## config.mk

```make
export PLATFORM = asap7
export DESIGN_NAME = multi_ch_cal_datapath
export DESIGN_NICKNAME = d
export VERILOG_FILES = /design/src/rtl/cal_pkg.sv /design/src/rtl/cal_coef_rf.sv /design/src/rtl/multi_ch_cal_datapath.sv
export SDC_FILE = /design/constraint.sdc
export NUM_CORES = 1
export LEC_CHECK = 0
export BUFFER_PORTS_ARGS = -buffer_cell BUFx2_ASAP7_75t_R
export CAP_MARGIN = 25
export CORE_MARGIN = 1
export CORE_UTILIZATION = 60
export CORNER = BC
export CTS_CLUSTER_DIAMETER = 20
export CTS_CLUSTER_SIZE = 8
export DETAILED_ROUTE_END_ITERATION = 10
export PLACE_DENSITY = 0.77
export SYNTH_ARGS = -nofsm -noshare
export SYNTH_HDL_FRONTEND = slang
export SYNTH_SLANG_ARGS = --single-unit
```

## constraint.sdc

```tcl
# times in ps, capacitances in fF
create_clock -name clk -period 660 [get_ports clk]
set_input_delay 66 -clock clk [delete_from_list [all_inputs] [get_ports clk]]
set_output_delay 66 -clock clk [all_outputs]
set_load 2 [all_outputs]
```

## src/rtl/cal_pkg.sv

```systemverilog
// Shared types and saturating arithmetic helpers for the multi-channel calibration datapath.
// Helpers work on MAX_W-wide vectors with a runtime width, so callers need DATA_W < MAX_W.
package cal_pkg;

    localparam int MAX_W = 32;

    typedef enum logic [1:0] {
        IDLE = 2'd0,
        ADD  = 2'd1,
        MUL  = 2'd2,
        HOLD = 2'd3
    } state_t;

    typedef struct packed {
        logic             sat;
        logic [MAX_W-1:0] val;
    } sat_res_t;

    function automatic logic [MAX_W-1:0] unity_gain(input int width);
        logic [MAX_W-1:0] one;
        one    = '0;
        one[0] = 1'b1;
        return one << (width - 1);
    endfunction

    // Unsigned sample plus a width-bit two's complement offset, clamped to [0, 2^width-1].
    function automatic sat_res_t sat_add_u(input logic [MAX_W-1:0] a,
                                           input logic [MAX_W-1:0] off,
                                           input int               width);
        logic signed [MAX_W+1:0] a_x;
        logic signed [MAX_W+1:0] off_x;
        logic signed [MAX_W+1:0] sum;
        logic        [MAX_W-1:0] one;
        logic        [MAX_W-1:0] mask;
        sat_res_t                r;
        one    = '0;
        one[0] = 1'b1;
        mask   = (one << width) - one;
        a_x    = signed'({2'b00, a});
        off_x  = signed'({2'b00, off}) <<< (MAX_W + 2 - width);
        off_x  = off_x >>> (MAX_W + 2 - width);
        sum    = a_x + off_x;
        r.sat  = 1'b0;
        r.val  = sum[MAX_W-1:0];
        if (sum[MAX_W+1]) begin
            r.sat = 1'b1;
            r.val = '0;
        end else if (sum > signed'({2'b00, mask})) begin
            r.sat = 1'b1;
            r.val = mask;
        end
        return r;
    endfunction

    // Unsigned sample times a 1.(width-1) gain, truncated, clamped to 2^width-1.
    function automatic sat_res_t sat_mul_fx(input logic [MAX_W-1:0] a,
                                            input logic [MAX_W-1:0] gain,
                                            input int               width);
        logic [2*MAX_W-1:0] prod;
        logic [MAX_W-1:0]   one;
        logic [MAX_W-1:0]   mask;
        sat_res_t           r;
        one    = '0;
        one[0] = 1'b1;
        mask   = (one << width) - one;
        prod   = ({{MAX_W{1'b0}}, a} * {{MAX_W{1'b0}}, gain}) >> (width - 1);
        r.sat  = 1'b0;
        r.val  = prod[MAX_W-1:0];
        if ((prod >> width) != '0) begin
            r.sat = 1'b1;
            r.val = mask;
        end
        return r;
    endfunction

endpackage

```

## src/rtl/cal_coef_rf.sv

```systemverilog
// Per-channel offset/gain coefficient store: one write port, one combinational read port.
// Out-of-range reads return offset 0 / unity gain with an error flag; out-of-range writes are dropped.
module cal_coef_rf
    import cal_pkg::*;
#(
    parameter int DATA_W   = 12,
    parameter int CHANNELS = 4,
    parameter int CH_W     = 2
) (
    input  logic              clk,
    input  logic              rst_n,
    input  logic              cfg_we,
    input  logic              cfg_sel,
    input  logic [CH_W-1:0]   cfg_ch,
    input  logic [DATA_W-1:0] cfg_wdata,
    input  logic [CH_W-1:0]   rd_ch,
    output logic [DATA_W-1:0] rd_off,
    output logic [DATA_W-1:0] rd_gain,
    output logic              rd_err
);

    localparam logic [DATA_W-1:0] UNITY    = DATA_W'(unity_gain(DATA_W));
    localparam logic [CH_W:0]     CH_LIMIT = CHANNELS[CH_W:0];

    logic [DATA_W-1:0] offset_q [CHANNELS];
    logic [DATA_W-1:0] offset_d [CHANNELS];
    logic [DATA_W-1:0] gain_q   [CHANNELS];
    logic [DATA_W-1:0] gain_d   [CHANNELS];
    logic              rd_in_range;
    logic              wr_in_range;

    assign rd_in_range = ({1'b0, rd_ch} < CH_LIMIT);
    assign wr_in_range = ({1'b0, cfg_ch} < CH_LIMIT);

    assign rd_off  = rd_in_range ? offset_q[rd_ch] : '0;
    assign rd_gain = rd_in_range ? gain_q[rd_ch]   : UNITY;
    assign rd_err  = ~rd_in_range;

    always_comb begin
        offset_d = offset_q;
        gain_d   = gain_q;
        if (cfg_we && wr_in_range) begin
            if (cfg_sel) begin
                gain_d[cfg_ch] = cfg_wdata;
            end else begin
                offset_d[cfg_ch] = cfg_wdata;
            end
        end
    end

    always_ff @(posedge clk) begin
        if (!rst_n) begin
            for (int i = 0; i < CHANNELS; i++) begin
                offset_q[i] <= '0;
                gain_q[i]   <= UNITY;
            end
        end else begin
            offset_q <= offset_d;
            gain_q   <= gain_d;
        end
    end

endmodule

```

## src/rtl/multi_ch_cal_datapath.sv

```systemverilog
// Multi-channel offset/gain calibration: res = sat(sat(a2d + offset[ch]) * gain[ch]).
// A four-state FSM snapshots coefficients on accept, then runs the add and multiply stages.
module multi_ch_cal_datapath
    import cal_pkg::*;
#(
    parameter int  DATA_W   = 12,
    parameter int  CHANNELS = 4,
    localparam int CH_W     = (CHANNELS > 1) ? $clog2(CHANNELS) : 1
) (
    input  logic              clk,
    input  logic              rst_n,
    input  logic              in_valid,
    output logic              in_ready,
    input  logic [CH_W-1:0]   in_ch,
    input  logic [DATA_W-1:0] a2d,
    input  logic              cfg_we,
    input  logic              cfg_sel,
    input  logic [CH_W-1:0]   cfg_ch,
    input  logic [DATA_W-1:0] cfg_wdata,
    output logic              out_valid,
    input  logic              out_ready,
    output logic [CH_W-1:0]   out_ch,
    output logic [DATA_W-1:0] res,
    output logic              out_sat,
    output logic              out_err
);

    state_t            state_q, state_d;
    logic [DATA_W-1:0] a2d_q, a2d_d;
    logic [CH_W-1:0]   ch_q, ch_d;
    logic [DATA_W-1:0] coef_off_q, coef_off_d;
    logic [DATA_W-1:0] coef_gain_q, coef_gain_d;
    logic [DATA_W-1:0] tmp_q, tmp_d;
    logic              add_sat_q, add_sat_d;
    logic [DATA_W-1:0] res_q, res_d;
    logic [CH_W-1:0]   out_ch_q, out_ch_d;
    logic              out_sat_q, out_sat_d;
    logic              out_err_q, out_err_d;

    logic [DATA_W-1:0] rf_off;
    logic [DATA_W-1:0] rf_gain;
    logic              rf_err;
    sat_res_t          add_r;
    sat_res_t          mul_r;

    cal_coef_rf #(
        .DATA_W   (DATA_W),
        .CHANNELS (CHANNELS),
        .CH_W     (CH_W)
    ) u_coef_rf (
        .clk       (clk),
        .rst_n     (rst_n),
        .cfg_we    (cfg_we),
        .cfg_sel   (cfg_sel),
        .cfg_ch    (cfg_ch),
        .cfg_wdata (cfg_wdata),
        .rd_ch     (in_ch),
        .rd_off    (rf_off),
        .rd_gain   (rf_gain),
        .rd_err    (rf_err)
    );

    assign add_r = sat_add_u(MAX_W'(a2d_q), MAX_W'(coef_off_q), DATA_W);
    assign mul_r = sat_mul_fx(MAX_W'(tmp_q), MAX_W'(coef_gain_q), DATA_W);

    assign in_ready  = (state_q == IDLE);
    assign out_valid = (state_q == HOLD);
    assign res       = res_q;
    assign out_ch    = out_ch_q;
    assign out_sat   = out_sat_q;
    assign out_err   = out_err_q;

    // Upper helper bits are always zero for in-range widths; folding them into sat keeps any surprise visible.
    always_comb begin
        state_d     = state_q;
        a2d_d       = a2d_q;
        ch_d        = ch_q;
        coef_off_d  = coef_off_q;
        coef_gain_d = coef_gain_q;
        tmp_d       = tmp_q;
        add_sat_d   = add_sat_q;
        res_d       = res_q;
        out_ch_d    = out_ch_q;
        out_sat_d   = out_sat_q;
        out_err_d   = out_err_q;
        case (state_q)
            IDLE: begin
                if (in_valid) begin
                    state_d     = ADD;
                    a2d_d       = a2d;
                    ch_d        = in_ch;
                    coef_off_d  = rf_off;
                    coef_gain_d = rf_gain;
                    out_sat_d   = 1'b0;
                    out_err_d   = rf_err;
                end
            end
            ADD: begin
                tmp_d     = add_r.val[DATA_W-1:0];
                add_sat_d = add_r.sat | (|add_r.val[MAX_W-1:DATA_W]);
                state_d   = MUL;
            end
            MUL: begin
                res_d     = mul_r.val[DATA_W-1:0];
                out_sat_d = add_sat_q | mul_r.sat | (|mul_r.val[MAX_W-1:DATA_W]);
                out_ch_d  = ch_q;
                state_d   = HOLD;
            end
            HOLD: begin
                if (out_ready) begin
                    state_d = IDLE;
                end
            end
            default: state_d = IDLE;
        endcase
    end

    always_ff @(posedge clk) begin
        if (!rst_n) begin
            state_q     <= IDLE;
            a2d_q       <= '0;
            ch_q        <= '0;
            coef_off_q  <= '0;
            coef_gain_q <= '0;
            tmp_q       <= '0;
            add_sat_q   <= 1'b0;
            res_q       <= '0;
            out_ch_q    <= '0;
            out_sat_q   <= 1'b0;
            out_err_q   <= 1'b0;
        end else begin
            state_q     <= state_d;
            a2d_q       <= a2d_d;
            ch_q        <= ch_d;
            coef_off_q  <= coef_off_d;
            coef_gain_q <= coef_gain_d;
            tmp_q       <= tmp_d;
            add_sat_q   <= add_sat_d;
            res_q       <= res_d;
            out_ch_q    <= out_ch_d;
            out_sat_q   <= out_sat_d;
            out_err_q   <= out_err_d;
        end
    end

endmodule

```

==> flow_summary.ini, run 1 <==
[status]
run_status = finished, final reports clean

[setup_path]
critical_path_required_ps = 715
cp-start-kind = flop
critPathKind = flop to flop
critPathCaptureType = flop
critPathMostFrequentCell = FAx1
arrival_ps = 629
path_cells = NOR2x1 -> FAx1 -> INVx1 -> FAx1 -> INVx1 -> FAx1 -> INVx1 -> FAx1 -> INVx1 -> FAx1 -> XNOR2x2 -> OR3x1 -> OR3x1 -> NAND3x2 -> AO221x2 -> AO21x2 -> XOR2x1 -> OA211x2
r2r_setup_slack_ps = 86
rr_startpoint = coef_gain_q[6]$_SDFFE_PN0P_
slowest_stage = DFFHQNx1
slowest_delay_ps = 81
critPathMaxFanout = 15
r2r_cells = 18
r2r_end = res[9]$_SDFFE_PN0P_

[finish]
antenna_cells = 0
seqCellArea_sq_um = 47.8
areaGrowthSynthToFinish_pct = 4.74
finalNetCount = 1586
layout-drive-gt1-share_pct = 34.1
fillCellCount = 1507
multi_input_comb_area_sq_um = 109
instances_no_fill = 1596

[timing]
min_period_ps = 574
rsz0062_at_grt = no
setup-violations-final = 0
timing.fmax_mhz = 1740
worstMarginPinSlew_ps = 211
relSlewSlack_pct = 34.0
clock_skew_ps = 6.21
worst_hold_slack_ps = 21.0
layout_worst_path_cycle_share_pct = 86.9
fin_setup_tns_ps = 0
slew_violations = 0
hold_violations = 0
timing.final.ws_setup_ps = 86.2

[logic_synthesis]
ys_seq_elements = 164
yosysTopAreaCellShare_pct = 27.0
synth.avg_cell_area_sq_um = 0.120
yosys.area.top_type = DFFHQNx1
synthTopCellsByArea = DFFHQNx1 27%, OA211x2 12%, FAx1 11%
syn_nets = 1608
synth_commonest_cells = 257 x INVx1, 183 x OA211x2, 172 x NAND2x1, 164 x DFFHQNx1, 136 x NOR2x1
ys_warn_count = 1
ys.flop_type = DFFHQNx1
yosysMostFrequentCell = INVx1
synth_area_sq_um = 177
ys_types = 40
synthArstFlopShare_pct = 0
yosysSeqAreaShare_pct = 27.0
synthCells = 1479

[global_routing]
grt-ovfl-total = 0
grt_use_m4_pct = 1.86
grt_max_degree = 108
grt_use_m2_pct = 25.1
use_m3_pct = 22.4
grt_usage_pct = 10.5
grt_pass1_vias = 10900
grt_pass1_wl_mm = 5.18
grt.busiest_layer = M2

[placement]
dp.cells = 1563
place_hpwl_mm = 2.22
portBuffers = 50
pre_cts_ws_ps = 84.3
place_congestion = 0.621

[die]
core-area_sq_um = 291
dieHeight_um = 19.2
die-width_um = 19.2
io_pins = 52
row_count = 63
initial_utilization_pct = 60.7
die_area_sq_um = 367

[drt]
routed_wl_mm = 3.06
viasPerCell = 7.26
wire_per_inst_um = 1.92
drc = 0
drt_iter0_markers = 335
drtAntennaViolNets = 0
dr.pass1.iters = 4
vias = 11600

[power]
power_w = 0.000988
cellPowerDensity_nw_per_um2 = 5340
ir_drop_mv = 3.77
p_leak_nw = 126

[clock_tree]
cts_inserted_buffers = 17
cts.hold.buffers_added = 0
clk_latency_ps = 66
cts_resized = 0
path_clk_slew_ps = 16
h-tree-depth = 4
clockBufferDepth = 2
cts_tree = done
clkSinkCount = 164
cts_setup_buffers = 0
clockRootBuffer = BUFx4

[min_path]
min_from = a2d[11]
hold_path_depth = 2
hold_path_end = a2d_q[11]$_SDFFE_PN0P_
min_path_type = input pin to flop

[job]
drv_cap = 0
==> metal layers <==
metal | vias to the layer above | wire (um)
M1 | 4459 | -
M2 | 6560 | 1190
M3 | 525 | 1600
M4 | 48 | 228
M5 | 0 | 43
M6 | 0 | 0
M7 | - | 0
==> sequential cells by signal (all words and copies together) (netlist names) <==
register            cells
ch_q                    2
coef_gain_q            12
out_ch                  2
u_coef_rf.gain_q       48
state_q                 2
a2d_q                  12
add_sat_q               1
coef_off_q             12
tmp_q                  12
res                    12
u_coef_rf.offset_q     48
out_sat                 1
==> cell type report <==
class | instances | area share, %
Clock buffer | 17 | 1.82
Clock inverter | 15 | 2.24
Inverter | 258 | 6.11
Multi-Input combinational cell | 946 | 59.0
Sequential cell | 164 | 25.8
Tap cell | 126 | 1.98
Tie cell | 1 | 0.0236
Timing Repair Buffer | 69 | 2.99
==> metrics by stage <==
step / utilization, % / instance area, sq um
after floorplan: - / 177
final: 63.6 / 185
after CTS: 63.5 / 185
after global placement: 60.9 / 177
after global routing: 63.6 / 185
after detailed placement: 60.9 / 177
==> critical path: cells and delay by family (launching register included) <==
family,cells,cell delay (ps)
compound gates,3,69
simple gates,4,99
buf+inv,4,57
flops,1,81
xor+xnor,2,50
fa+ha+maj,5,203
==> logic make-up (layout without fill, tap and decap cells) <==
group                      after synthesis  after routing  synth area share (%)
buffers and inverters                  368            359                  11.1
DFF                                    164            164                  27.0
xor gates and xnor gates                75             75                  6.86
adders and majority gates              122            122                  13.0
AOI/OAI and AO/OA                      308            308                  19.8
other                                    1              1                0.0247
and+or+nand+nor                        441            441                  22.2
==> worst max path at each step <==
stage / start / slack [ps] / to
after floorplan: coef_gain_q[5]$_SDFFE_PN0P_ / 120 / res[9]$_SDFFE_PN0P_
after global placement: coef_gain_q[6]$_SDFFE_PN0P_ / 94 / res[9]$_SDFFE_PN0P_
after detailed placement: coef_gain_q[6]$_SDFFE_PN0P_ / 84 / res[9]$_SDFFE_PN0P_
after CTS: coef_gain_q[6]$_SDFFE_PN0P_ / 88 / res[9]$_SDFFE_PN0P_
after global routing: coef_gain_q[6]$_SDFFE_PN0P_ / 66 / res[9]$_SDFFE_PN0P_
final: coef_gain_q[6]$_SDFFE_PN0P_ / 86 / res[9]$_SDFFE_PN0P_
==> power by group <==
part | leakage (nW) | switching (W) | internal [W]
combinational | 93.6 | 0.0000935 | 0.0000873
clock | 5.29 | 0.000204 | 0.000173
sequential | 26.7 | 0.0000258 | 0.000404
==> cell usage in the layout, fill, tap and decap left out, types with 16 or more instances in the layout <==
cell type,n
OR3x1,34
AO21x1,44
OAI21x1,16
OR2x2,46
XOR2x2,17
BUFx10,16
OA21x2,30
NOR2x1,136
AO22x1,17
XNOR2x2,51
NAND2x1,172
BUFx3,18
OA211x2,183
MAJx2,27
AND2x2,31
DFFHQNx1,164
INVx1,257
FAx1,95
BUFx2,50
Power figures use the tool's default switching activity.
==> inputs of run 2 (changes only) <==
--- a/config.mk
+++ b/config.mk
@@ -7,6 +7,7 @@
 export LEC_CHECK = 0
 export BUFFER_PORTS_ARGS = -buffer_cell BUFx2_ASAP7_75t_R
 export CAP_MARGIN = 25
+export CORE_ASPECT_RATIO = 1.5
 export CORE_MARGIN = 1
 export CORE_UTILIZATION = 60
 export CORNER = BC
==> run 2 against run 1 <==
Against the previous run:
- flip-flop and latch count stayed put
- total power shrank 1.2%
- largest power group unchanged
- sequential share of layout area grew 0.18 points
- via count fell by 1.6%
- clock-buffer cell count is 8 higher
- non-clock buffer count is 1 lower
- critical path type unchanged
==> flow_summary.ini, run 2 (synthesized netlist as in run 1, its figures left out) <==
[power]
p_int_w = 0.000712
p_leak_nw = 125
seqPwrFrac_pct = 44.5
p_switching_w = 0.000264
cellPowerDensity_nw_per_um2 = 5310
power_frac_clock_pct = 37.4
power_w = 0.000976
p_comb_share_pct = 18.1
switching_share_pct = 27.1
ir_drop_mv = 2.10

[setup_path]
critPathMaxFanout = 13
critPathKind = flop to flop
slowest_stage = DFFHQNx1
r2r_cells = 18
path_cells = NOR2x1 -> FAx1 -> INVx1 -> FAx1 -> INVx1 -> FAx1 -> INVx1 -> FAx1 -> INVx1 -> FAx1 -> XNOR2x2 -> OR3x1 -> OR3x1 -> NAND3x2 -> AO221x2 -> AO21x2 -> XOR2x1 -> OA211x2
r2r_end = res[9]$_SDFFE_PN0P_
critPathMostFrequentCell = FAx1
r2r_setup_slack_ps = 77
critical_path_required_ps = 718
rr_startpoint = tmp_q[5]$_SDFFE_PN0P_
arrival_ps = 641
critPathCaptureType = flop
cp-start-kind = flop
slowest_delay_ps = 83

[min_path]
hold_path_end = a2d_q[4]$_SDFFE_PN0P_
hold_path_depth = 2
min_from = a2d[4]
min_path_type = input pin to flop

[clock_tree]
clkSinkCount = 164
cts.hold.buffers_added = 0
cts_setup_buffers = 0
path_clk_slew_ps = 13
clk_latency_ps = 68
clockBufferDepth = 2
cts_tree = done
cts_resized = 0
cts_inserted_buffers = 17
h-tree-depth = 4
clockRootBuffer = BUFx4

[timing]
worstMarginPinSlew_ps = 232
fin_setup_tns_ps = 0
min_period_ps = 583
rsz0062_at_grt = no
clock_skew_ps = 9.96
layout_worst_path_cycle_share_pct = 88.3
relSlewSlack_pct = 27.6
timing.final.ws_setup_ps = 77.2
setup-violations-final = 0
hold_violations = 0
timing.fmax_mhz = 1720
worst_hold_slack_ps = 17.7
slew_violations = 0

[die]
dieHeight_um = 23.0
die_area_sq_um = 369
core-area_sq_um = 291
die-width_um = 16.0
row_count = 77
io_pins = 52
initial_utilization_pct = 60.8

[finish]
mostFrequentLayoutCell = INVx1
reg_top3 = u_coef_rf.gain_q (48), u_coef_rf.offset_q (48)
antenna_cells = 0
layout-drive-gt1-share_pct = 33.9
final_cell_mix = 257 x INVx1, 183 x OA211x2, 172 x NAND2x1
finalNetCount = 1585
areaGrowthSynthToFinish_pct = 4.03
instances_no_fill = 1621

[global_routing]
grt_pass1_wl_mm = 5.13
grt_usage_pct = 10.5
grt-ovfl-total = 0
grt_pass1_vias = 10800
grt_max_degree = 152

[drt]
drtAntennaViolNets = 0
drt_iter0_markers = 253
wire_per_inst_um = 1.90
drc = 0
routed_wl_mm = 3.07
vias = 11400
viasPerCell = 7.03
dr.pass1.iters = 4

[placement]
place_hpwl_mm = 2.33
dp.cells = 1591
place_congestion = 0.547
portBuffers = 50
pre_cts_ws_ps = 75.2

[status]
run_status = finished, final reports clean

[job]
drv_cap = 0
-- run 2: worst max-delay path by stage --
stage	slack [ps]	from	endpoint	cells past startpoint
2_1_floorplan	120	coef_gain_q[5]$_SDFFE_PN0P_	res[9]$_SDFFE_PN0P_	18
3_3_place_gp	88	coef_gain_q[4]$_SDFFE_PN0P_	res[9]$_SDFFE_PN0P_	16
3_5_place_dp	75	coef_gain_q[4]$_SDFFE_PN0P_	res[9]$_SDFFE_PN0P_	16
4_1_cts	79	coef_gain_q[4]$_SDFFE_PN0P_	res[9]$_SDFFE_PN0P_	16
5_1_grt	54	tmp_q[5]$_SDFFE_PN0P_	res[11]$_SDFFE_PN0P_	18
6_report	77	tmp_q[5]$_SDFFE_PN0P_	res[9]$_SDFFE_PN0P_	18
-- run 2: power by group through the flow --
stage	Sequential, W	Combinational, W	Clock (W)
2_1_floorplan	0.000432	0.000169	0
3_3_place_gp	0.000446	0.000176	0
3_5_place_dp	0.000446	0.000176	0
4_1_cts	0.000435	0.000177	0.000366
5_1_grt	0.000436	0.000186	0.000377
6_report	0.000435	0.000177	0.000365
-- run 2: area by class of cell --
type,count,area [sq um]
Tap cell,154,4.49
Multi-Input combinational cell,946,109
Fill cell,1570,107
Timing Repair Buffer,68,5.51
Inverter,258,11.3
Tie cell,1,0.0437
Clock inverter,5,0.394
Clock buffer,25,5.09
Sequential cell,164,47.8
-- run 2: metal layers --
metal,part of all wire (%),vias to the layer above,wire (um),global-route usage (%)
M1,-,4454,-,-
M2,34,6417,1030,20.9
M3,58,484,1780,25.1
M4,6.4,46,196,2.06
M5,1.9,0,57,2.09
M6,0,0,0,0
M7,0,-,0,0
-- run 2: critical path, delay by kind of cell, from the launching register on --
kind | cells | cell delay, ps
adders and majority gates | 5 | 209
and+or+nand+nor | 4 | 96
DFF | 1 | 83
AOI/OAI and AO/OA | 3 | 70
buffers and inverters | 4 | 58
xor gates and xnor gates | 2 | 51
-- run 2: per-stage QoR --
stage | area (sq um) | utilization [%]
after floorplan | 177 | -
after global placement | 178 | 61.3
after detailed placement | 179 | 61.4
after CTS | 184 | 63.3
after global routing | 184 | 63.3
final | 184 | 63.3
==> inputs of run 3 (changes only) <==
--- a/config.mk
+++ b/config.mk
@@ -6,7 +6,7 @@
 export NUM_CORES = 1
 export LEC_CHECK = 0
 export BUFFER_PORTS_ARGS = -buffer_cell BUFx2_ASAP7_75t_R
-export CAP_MARGIN = 25
+export CAP_MARGIN = 20
 export CORE_ASPECT_RATIO = 1.5
 export CORE_MARGIN = 1
 export CORE_UTILIZATION = 60
==> constraint.sdc (replaced) <==
# times in ps, capacitances in fF
create_clock -name clk -period 660 [get_ports clk]
set_input_delay 33 -clock clk [delete_from_list [all_inputs] [get_ports clk]]
set_output_delay 33 -clock clk [all_outputs]
set_load 2 [all_outputs]
==> run 3 against run 2 <==
Against the previous run:
- largest power group unchanged
- clock-buffer cell count is the same
- critical path depth grew 2
- largest cell class unchanged
- worst setup slack gained 4.5 ps
- die area is the same
- flip-flop and latch count is the same
- non-clock buffer count grew 37
==> flow_summary.ini, run 3 (synthesized netlist as in run 1, its figures left out) <==
[setup_path]
critPathMostFrequentCell = FAx1
critPathCaptureType = flop
r2r_cells = 20
critical_path_required_ps = 719
rr_startpoint = tmp_q[5]$_SDFFE_PN0P_
crit_end = res[11]$_SDFFE_PN0P_
r2r_setup_slack_ps = 82
r2r_end = res[11]$_SDFFE_PN0P_
startpoint = tmp_q[5]$_SDFFE_PN0P_
slowest_delay_ps = 82
arrival_ps = 637
critPathMaxFanout = 13
path_cells = NOR2x1 -> FAx1 -> INVx1 -> FAx1 -> INVx1 -> FAx1 -> INVx1 -> FAx1 -> INVx1 -> FAx1 -> XNOR2x2 -> AOI211x1 -> NAND2x1 -> OR3x1 -> OR3x1 -> NAND3x2 -> AO221x2 -> AO21x2 -> XNOR2x1 -> OA211x2
cp-start-kind = flop
critPathKind = flop to flop
slowest_stage = DFFHQNx1

[global_routing]
grt_max_degree = 84
grt_usage_pct = 10.5
grt-ovfl-total = 0
grt_pass1_vias = 11000
grt_pass1_wl_mm = 5.16

[clock_tree]
cts_resized = 0
h-tree-depth = 4
clkSinkCount = 164
clockRootBuffer = BUFx4
cts_tree = done
clk_latency_ps = 68
path_clk_slew_ps = 13
cts_inserted_buffers = 17
clockBufferDepth = 2

[finish]
reg_top3 = u_coef_rf.gain_q (48), u_coef_rf.offset_q (48)
final_area_sq_um = 186
layout-drive-gt1-share_pct = 35.7
utilization_pct = 64.1
areaGrowthSynthToFinish_pct = 5.42
mostFrequentLayoutCell = INVx1
antenna_cells = 0
final_cell_mix = 257 x INVx1, 183 x OA211x2, 172 x NAND2x1
fillCellCount = 1557
finalNetCount = 1622

[die]
core-area_sq_um = 291
dieHeight_um = 23.0
initial_utilization_pct = 60.8
row_count = 77
die_area_sq_um = 369
die-width_um = 16.0
io_pins = 52

[timing]
timing.fmax_mhz = 1730
hold_violations = 0
slew_violations = 0
clock_skew_ps = 10.6
min_period_ps = 578
fin_setup_tns_ps = 0
relSlewSlack_pct = 25.6
layout_worst_path_cycle_share_pct = 87.6
worstMarginPinSlew_ps = 238
setup-violations-final = 0
rsz0062_at_grt = no

[power]
p_int_w = 0.000709
cellPowerDensity_nw_per_um2 = 5260
power_frac_clock_pct = 37.2
seqPwrFrac_pct = 44.3
ir_drop_mv = 2.30
p_comb_share_pct = 18.6
p_leak_nw = 127
switching_share_pct = 27.8
p_switching_w = 0.000273

[placement]
place_hpwl_mm = 2.31
placed_area_sq_um = 178
portBuffers = 50
place_congestion = 0.549

[drt]
vias = 11700
drt_iter0_markers = 275
viasPerCell = 7.04
wl_m3_mm = 1.80
dr.pass1.iters = 4
wl_m4_um = 187
wl_m2_mm = 1.06
wire_per_inst_um = 1.87
routed_wl_mm = 3.11
drtAntennaViolNets = 0
drc = 0

[status]
run_status = finished, final reports clean

[min_path]
min_path_type = input pin to flop

[job]
drv_cap = 0
==> run 3: cell count changes in the layout (fill, tap and decap cells not counted), moves of 2 or more <==
cell	before	now
BUFx12	2	5
BUFx2	52	88
BUFx24	2	0
INVx3	5	3
INVx5	1	4
==> run 3: layout make-up <==
cell class	count	area [sq um]	area share, %
clock buffers	25	4.88	2.62
clock inverters	7	0.671	0.360
inverters	258	11.3	6.07
multi-input cells	946	109	58.6
flip-flops and latches	164	47.8	25.6
well taps	154	4.49	2.41
tie cells	1	0.0437	0.0235
repair buffers	105	7.90	4.24
==> run 3: worst min path at each step <==
| stage | start | to | cells past startpoint |
|---|---|---|---|
| finish | a2d[2] | a2d_q[2]$_SDFFE_PN0P_ | 3 |
| global route | a2d[2] | a2d_q[2]$_SDFFE_PN0P_ | 3 |
| CTS | cfg_wdata[5] | u_coef_rf.offset_q[17]$_SDFFE_PN0P_ | 2 |
| detailed placement | u_coef_rf.gain_q[47]$_SDFFE_PN1P_ | u_coef_rf.gain_q[47]$_SDFFE_PN1P_ | 2 |
| global placement | u_coef_rf.gain_q[23]$_SDFFE_PN1P_ | u_coef_rf.gain_q[23]$_SDFFE_PN1P_ | 2 |
| floorplan | u_coef_rf.gain_q[23]$_SDFFE_PN1P_ | u_coef_rf.gain_q[23]$_SDFFE_PN1P_ | 2 |
==> run 3: power by group through the flow <==
stage	sequential, W	clock, W	combinational, W
finish	0.000434	0.000365	0.000182
global route	0.000436	0.000378	0.000190
CTS	0.000435	0.000366	0.000181
detailed placement	0.000446	0	0.000176
global placement	0.000446	0	0.000175
floorplan	0.000432	0	0.000169
==> run 3: per-layer routing <==
layer  GRT usage, %  vias to the layer above  part of all wire, %
M3             24.9                      482                   58
M2             21.3                     6630                   34
M5             2.34                        0                  2.2
M6                0                        0                    0
M4             2.09                       47                  6.0
M7                0                        -                    0
M1                -                     4528                    -
==> run 3: worst max-delay path, delay by kind of cell, from the launching register on <==
kind	cells	cell delay (ps)
adder cells (fa/ha/maj)	5	181
AND/OR/NAND/NOR	5	109
AO/OA/AOI/OAI	4	83
flip-flops	1	82
buffers and inverters	4	56
XOR/XNOR	2	47
==> run 3: what timing repair did <==
item                       CTS  global route
hold buffers                34             4
setup buffers                0             0
setup endpoints to repair    0             0
hold endpoints to repair    82            13
==> run 3: per-stage QoR <==
step,setup slack (ps),total power [W],hold WS [ps],instances
2_1_floorplan,120,0.000601,43.2,1479
3_3_place_gp,86.8,0.000621,44.2,1590
3_5_place_dp,77.8,0.000622,44.3,1590
4_1_cts,77.3,0.000982,0.989,1656
5_1_grt,56.5,0.00100,0.977,1660
6_report,81.7,0.000982,3.12,1660
